**config.mk**
```make
export PLATFORM = asap7
export DESIGN_NAME = data_mem_controller_flat
export DESIGN_NICKNAME = d
export VERILOG_FILES = /design/src/rtl/data_mem_controller_if.sv /design/src/rtl/data_mem_controller.sv /design/src/flat_wrapper.sv
export SDC_FILE = /design/constraint.sdc
export NUM_CORES = 2
export LEC_CHECK = 0
export ABC_AREA = 1
export BUFFER_PORTS_ARGS = -buffer_cell BUFx2_ASAP7_75t_R
export CELL_PAD_IN_SITES_DETAIL_PLACEMENT = 0
export CELL_PAD_IN_SITES_GLOBAL_PLACEMENT = 1
export CORE_ASPECT_RATIO = 1.4
export CORE_UTILIZATION = 51
export CORNER = TC
export DETAILED_ROUTE_END_ITERATION = 16
export PLACE_DENSITY = 0.87
export SLEW_MARGIN = 15
export SYNTH_ARGS = -nofsm -noshare
export SYNTH_HDL_FRONTEND = slang
export SYNTH_SLANG_ARGS = --single-unit
```
**constraint.sdc**
```tcl
# times in ps, capacitances in fF
create_clock -name clk -period 360 [get_ports clk]
set_input_delay 108 -clock clk [delete_from_list [all_inputs] [get_ports clk]]
set_output_delay 108 -clock clk [all_outputs]
set_load 2 [all_outputs]
```
**src/rtl/data_mem_controller_if.sv**
```systemverilog
// rtl/data_mem_controller_if.sv - MEM-stage to data-memory request/response bundle
interface data_mem_controller_if;
    logic        MEM_R_EN;
    logic        MEM_W_EN;
    logic [31:0] address;
    logic [31:0] wdata;
    logic [31:0] rdata;
    logic        ready;

    modport master (
        output MEM_R_EN, MEM_W_EN, address, wdata,
        input  rdata, ready
    );

    modport slave (
        input  MEM_R_EN, MEM_W_EN, address, wdata,
        output rdata, ready
    );
endinterface

```
**src/rtl/data_mem_controller.sv**
```systemverilog
// rtl/data_mem_controller.sv - multi-cycle data memory with fixed wait states; DATA_MEM_STALL_CNT_EN adds stall_cycles
module data_mem_controller #(
    parameter logic [31:0] ADDR_BASE   = 32'd1024,
    parameter int unsigned DEPTH       = 64,
    parameter int unsigned WAIT_CYCLES = 5
) (
    input  logic                 clk,
    input  logic                 rst,
    data_mem_controller_if.slave bus
`ifdef DATA_MEM_STALL_CNT_EN
    ,
    output logic [31:0]          stall_cycles
`endif
);
    localparam int AW = $clog2(DEPTH);
    localparam int CW = $clog2(WAIT_CYCLES) + 1;
    localparam logic [CW-1:0] CNT_LAST = CW'(WAIT_CYCLES - 1);

    typedef enum logic [1:0] {IDLE, BUSY, DONE} state_t;

    state_t        state, state_nxt;
    logic [CW-1:0] cnt;
    logic [AW-1:0] idx_q;
    logic [31:0]   wdata_q;
    logic          wr_q;
    logic [31:0]   mem [DEPTH];
    logic          req;
    logic          access_edge;

    assign req         = bus.MEM_R_EN | bus.MEM_W_EN;
    assign access_edge = (state == BUSY) && (cnt == CNT_LAST);

    always_ff @(posedge clk or negedge rst) begin
        if (!rst) begin
            state <= IDLE;
        end else begin
            state <= state_nxt;
        end
    end

    always_comb begin
        state_nxt = state;
        case (state)
            IDLE:    if (req) state_nxt = BUSY;
            BUSY:    if (cnt == CNT_LAST) state_nxt = DONE;
            DONE:    state_nxt = IDLE;
            default: state_nxt = IDLE;
        endcase
    end

    always_comb begin
        bus.ready = 1'b0;
        case (state)
            IDLE:    bus.ready = ~req;
            DONE:    bus.ready = 1'b1;
            default: bus.ready = 1'b0;
        endcase
    end

    // Request fields are captured in IDLE so a flush during BUSY cannot alter the access.
    always_ff @(posedge clk or negedge rst) begin
        if (!rst) begin
            cnt     <= '0;
            idx_q   <= '0;
            wdata_q <= '0;
            wr_q    <= 1'b0;
            bus.rdata <= 32'h0;
        end else begin
            if (state == IDLE && req) begin
                idx_q   <= AW'((bus.address - ADDR_BASE) >> 2);
                wdata_q <= bus.wdata;
                wr_q    <= bus.MEM_W_EN;
                cnt     <= '0;
            end else if (state == BUSY) begin
                cnt <= cnt + CW'(1);
            end
            if (access_edge && !wr_q) begin
                bus.rdata <= mem[idx_q];
            end
        end
    end

    // No reset on the array; a reset mid-BUSY forces IDLE so access_edge never fires.
    always_ff @(posedge clk) begin
        if (access_edge && wr_q) begin
            mem[idx_q] <= wdata_q;
        end
    end

`ifdef DATA_MEM_STALL_CNT_EN
    always_ff @(posedge clk or negedge rst) begin
        if (!rst) begin
            stall_cycles <= 32'h0;
        end else if (!bus.ready && req) begin
            stall_cycles <= stall_cycles + 32'd1;
        end
    end
`endif
endmodule

```
**src/flat_wrapper.sv**
```systemverilog
// flat-port wrapper written by rule: the top's interface ports become plain ports
module data_mem_controller_flat 
#(
    parameter logic [31:0] ADDR_BASE   = 32'd1024,
    parameter int unsigned DEPTH       = 64,
    parameter int unsigned WAIT_CYCLES = 5
)
  (clk, rst, bus_MEM_R_EN, bus_MEM_W_EN, bus_address, bus_wdata, bus_rdata, bus_ready);
  data_mem_controller_if bus_i ();
  input  logic clk;
  input  logic rst;
  input wire logic [$bits(bus_i.MEM_R_EN)-1:0] bus_MEM_R_EN;
  input wire logic [$bits(bus_i.MEM_W_EN)-1:0] bus_MEM_W_EN;
  input wire logic [$bits(bus_i.address)-1:0] bus_address;
  input wire logic [$bits(bus_i.wdata)-1:0] bus_wdata;
  output wire logic [$bits(bus_i.rdata)-1:0] bus_rdata;
  output wire logic [$bits(bus_i.ready)-1:0] bus_ready;
  assign bus_i.MEM_R_EN = bus_MEM_R_EN;
  assign bus_i.MEM_W_EN = bus_MEM_W_EN;
  assign bus_i.address = bus_address;
  assign bus_i.wdata = bus_wdata;
  assign bus_rdata = bus_i.rdata;
  assign bus_ready = bus_i.ready;
  data_mem_controller #(.ADDR_BASE(ADDR_BASE), .DEPTH(DEPTH), .WAIT_CYCLES(WAIT_CYCLES)) u_core (.clk(clk), .rst(rst), .bus(bus_i));
endmodule
```
==> impl_metrics.yaml <==
clock_network:
  h-tree-depth: 3
  clock_latency_ps: 120
  root_buffer: "BUFx16f"
  path_clk_slew_ps: 18
  clock_path_buffers: 3
  cts.sink_count: 2125
  cts_tree: "done"
  cts_buffers: 104
power_and_ir_drop:
  leakage_uw: 1.74
  p_per_area_mw_per_mm2: 18400
  peakVddDrop_v: 0.00792
sta:
  tightest_slew_ps: 257
  finalHoldViolCount: 0
  setup_viol: 865
  slew_violations: 0
  max_freq_mhz: 2560
  fin_crit_ps: 390
  hold_ws_ps: 26.7
  final.setup.tns_ps: -6654
  period_share: 1.08
  layout_setup_ws_ps: -30.5
  final.setup_skew_ps: 21.7
  rsz0062_at_grt: "true"
  relSlewSlack: 0.198
cells_and_area:
  syn_to_final_growth_pct: 10.3
  instances_no_fill: 13100
  diodes: 0
  drive_above_1_share: 0.156
  finish.net_count: 12500
  fin_area_mm2: 0.00176
status:
  outcome: "finished with violations"
  violations: "setup timing"
place:
  port_buffers: 74
  gp_congestion: 0.604
  dp_hpwl_um: 30100
  placed_area_mm2: 0.00163
  dp_cells: 12700
worst_setup_path:
  worstSetupStartpointType: "flop"
  critPathArrivalTime_ps: 485
  path_cells: "BUFx6f, BUFx6f, BUFx12f, NAND2x2, NOR2x1, AND3x4, BUFx12f, BUFx12f, NAND2x2, BUFx6f, OAI21x1"
  crit_fanout: 18
  worstPathRequired_ps: 455
  rrSetupSlack_ps: -30
  crit_slowest_cell: "DFFASRHQNx1"
  crit_type: "flop to flop"
  cp-end-kind: "flop"
  max_stage_delay_ps: 61
synth:
  synth_top_area_frac: 0.375
  async_flop_share: 0.0362
  ys_seq_elements: 2125
  yosysWarningCount: 1
  synth_top_area_cell: "DFFHQNx1"
  synth_common_cells: "OAI21x1 (2945), DFFHQNx1 (2048), AO21x1 (1992)"
  synth_flop_cell: "DFFHQNx1"
  synth.avg_cell_area_um2: 0.131
  syn_inst: 12200
  synth_area_leaders: "DFFHQNx1 (38%), OAI21x1 (22%), AO21x1 (11%), NOR2x1 (9.6%), NAND2x1 (4.7%)"
  yosysSeqAreaShare: 0.393
  syn_area_mm2: 0.00159
  synth_cell_types: 30
  yosysMostFrequentCell: "OAI21x1"
floorplanning:
  die_area_mm2: 0.00335
  ios: 101
  die_w_um: 49.2
  core.rowCount: 244
  start_util: 0.513
  fp.dieH_um: 68.1
  core-area_mm2: 0.00311
routing:
  postRouteAntennaNets: 0
  routedWlPerCell_um: 3.44
  drc: 0
  dr.pass1.iters: 6
  first_iter_violations: 2176
  vias: 116000
  avgViaCountPerCell: 8.85
  drt-total-wl_um: 45200
global_routing:
  grt_overflow: 0
  grt_pass1_vias: 102000
  grt_pass1_wl_um: 62700
  grt_max_degree: 89
  gr-usage-all-layers: 0.151
hold_path:
  hold_path.class: "input pin to flop"
job:
  max-cap-violations: 0
path summary, 6_finish.rpt:
| kind | start | end | cells past startpoint |
|---|---|---|---|
| min | bus_wdata[20] | u_core.wdata_q[20] | 3 |
| max | u_core.idx_q[1] | u_core.mem[0][15] | 11 |
| max reg2reg | u_core.idx_q[1] | u_core.mem[0][15] | 11 |
| min reg2reg | u_core.mem[42][22] | u_core.mem[42][22] | 2 |
| min in group asynchronous | rst | u_core.bus.rdata[4] | 2 |
| max in group asynchronous | rst | u_core.bus.rdata[24] | 3 |
critical path: cells and delay by family (launching register included):
family | cells | cell delay (ps)
buf+inv | 6 | 152
simple gates | 4 | 100
flops | 1 | 61
compound gates | 1 | 16
sequential cells by signal, summed over array words and instances (netlist names):
| name | flops |
|---|---|
| u_core.mem | 2048 |
| u_core.bus.rdata | 32 |
| u_core.wdata_q | 32 |
| u_core.idx_q | 6 |
| u_core.cnt | 4 |
| u_core.state | 2 |
| u_core.wr_q | 1 |
report_power, final:
| group | internal (uW) | switching [uW] | leakage, uW | total [uW] |
|---|---|---|---|---|
| logic | 5810 | 10700 | 1.20 | 16500 |
| registers | 8800 | 844 | 0.451 | 9650 |
| clock network | 3630 | 2550 | 0.0965 | 6170 |
| total | 18200 | 14100 | 1.74 | 32300 |
cells in the final DEF, fill, tap and decap left out, types with 8 or more instances in the layout:
cell type | synthesis | final
BUFx24 | 0 | 125
BUFx16f | 0 | 10
AND3x4 | 4 | 8
BUFx4 | 22 | 14
AOI21x1 | 444 | 444
BUFx10 | 0 | 56
NOR2x2 | 1 | 10
INVx1 | 437 | 423
NOR3x2 | 0 | 14
BUFx12f | 5 | 143
AND2x2 | 17 | 16
BUFx6f | 73 | 434
INVx3 | 1 | 15
BUFx3 | 278 | 540
NAND3x1 | 8 | 8
NOR3x1 | 62 | 48
INVx2 | 3 | 14
BUFx2 | 869 | 126
NAND2x1 | 852 | 761
TIEHIx1 | 1 | 77
NAND2x2 | 57 | 148
AND3x1 | 24 | 14
NOR2x1 | 1743 | 1734
DFFHQNx1 | 2048 | 2048
BUFx4f | 12 | 54
OA21x2 | 188 | 188
OAI21x1 | 2945 | 2945
AO21x1 | 1992 | 1992
DFFASRHQNx1 | 77 | 77
layout make-up:
cell class / count / area [um2]
clock buffer: 161 / 57.6
clock inverter: 32 / 3.70
fill: 14700 / 1350
inverter: 441 / 19.9
multi-input combinational: 8348 / 850
sequential: 2125 / 626
tap: 611 / 17.8
tie: 77 / 3.37
timing repair buffer: 1344 / 177
kinds of logic (layout without fill, tap and decap cells):
| kind of cell | after synthesis | count (layout) | share of synthesized area |
|---|---|---|---|
| AOI/OAI and AO/OA | 5574 | 5574 | 0.370 |
| DFF | 2125 | 2125 | 0.393 |
| and+or+nand+nor | 2772 | 2774 | 0.158 |
| buffers and inverters | 1716 | 1978 | 0.0782 |
| other | 1 | 77 | 0.0000275 |
metrics by stage:
| step | power, uW | util | setup slack (ps) |
|---|---|---|---|
| 2_1_floorplan | 22300 | - | 50.7 |
| 3_3_place_gp | 25400 | 0.526 | -27.0 |
| 3_5_place_dp | 25600 | 0.526 | -28.0 |
| 4_1_cts | 31900 | 0.553 | -22.4 |
| 5_1_grt | 33000 | 0.565 | -31.6 |
| 6_report | 32300 | 0.565 | -30.5 |
routing by layer:
| metal | routed length (um) | up-vias | share of wire | global-route usage |
|---|---|---|---|---|
| M7 | 13 | - | 0.00029 | 0.000131 |
| M6 | 2 | 8 | 0.000044 | 0 |
| M5 | 1420 | 8 | 0.031 | 0.0294 |
| M4 | 5450 | 612 | 0.12 | 0.0294 |
| M3 | 24400 | 8519 | 0.54 | 0.347 |
| M2 | 13900 | 66100 | 0.31 | 0.323 |
| M1 | - | 41000 | - | - |
what timing repair did:
| item | CTS | global route |
|---|---|---|
| endpoints found under the hold margin | 56 | 0 |
| hold buffers | 41 | 0 |
| gates cloned | 20 | 59 |
| resized for setup | 214 | 390 |
| setup buffers | 34 | 115 |
| pin swaps | 42 | 90 |
| setup endpoints to repair | 818 | 739 |
(Power assumes the default switching activity.)
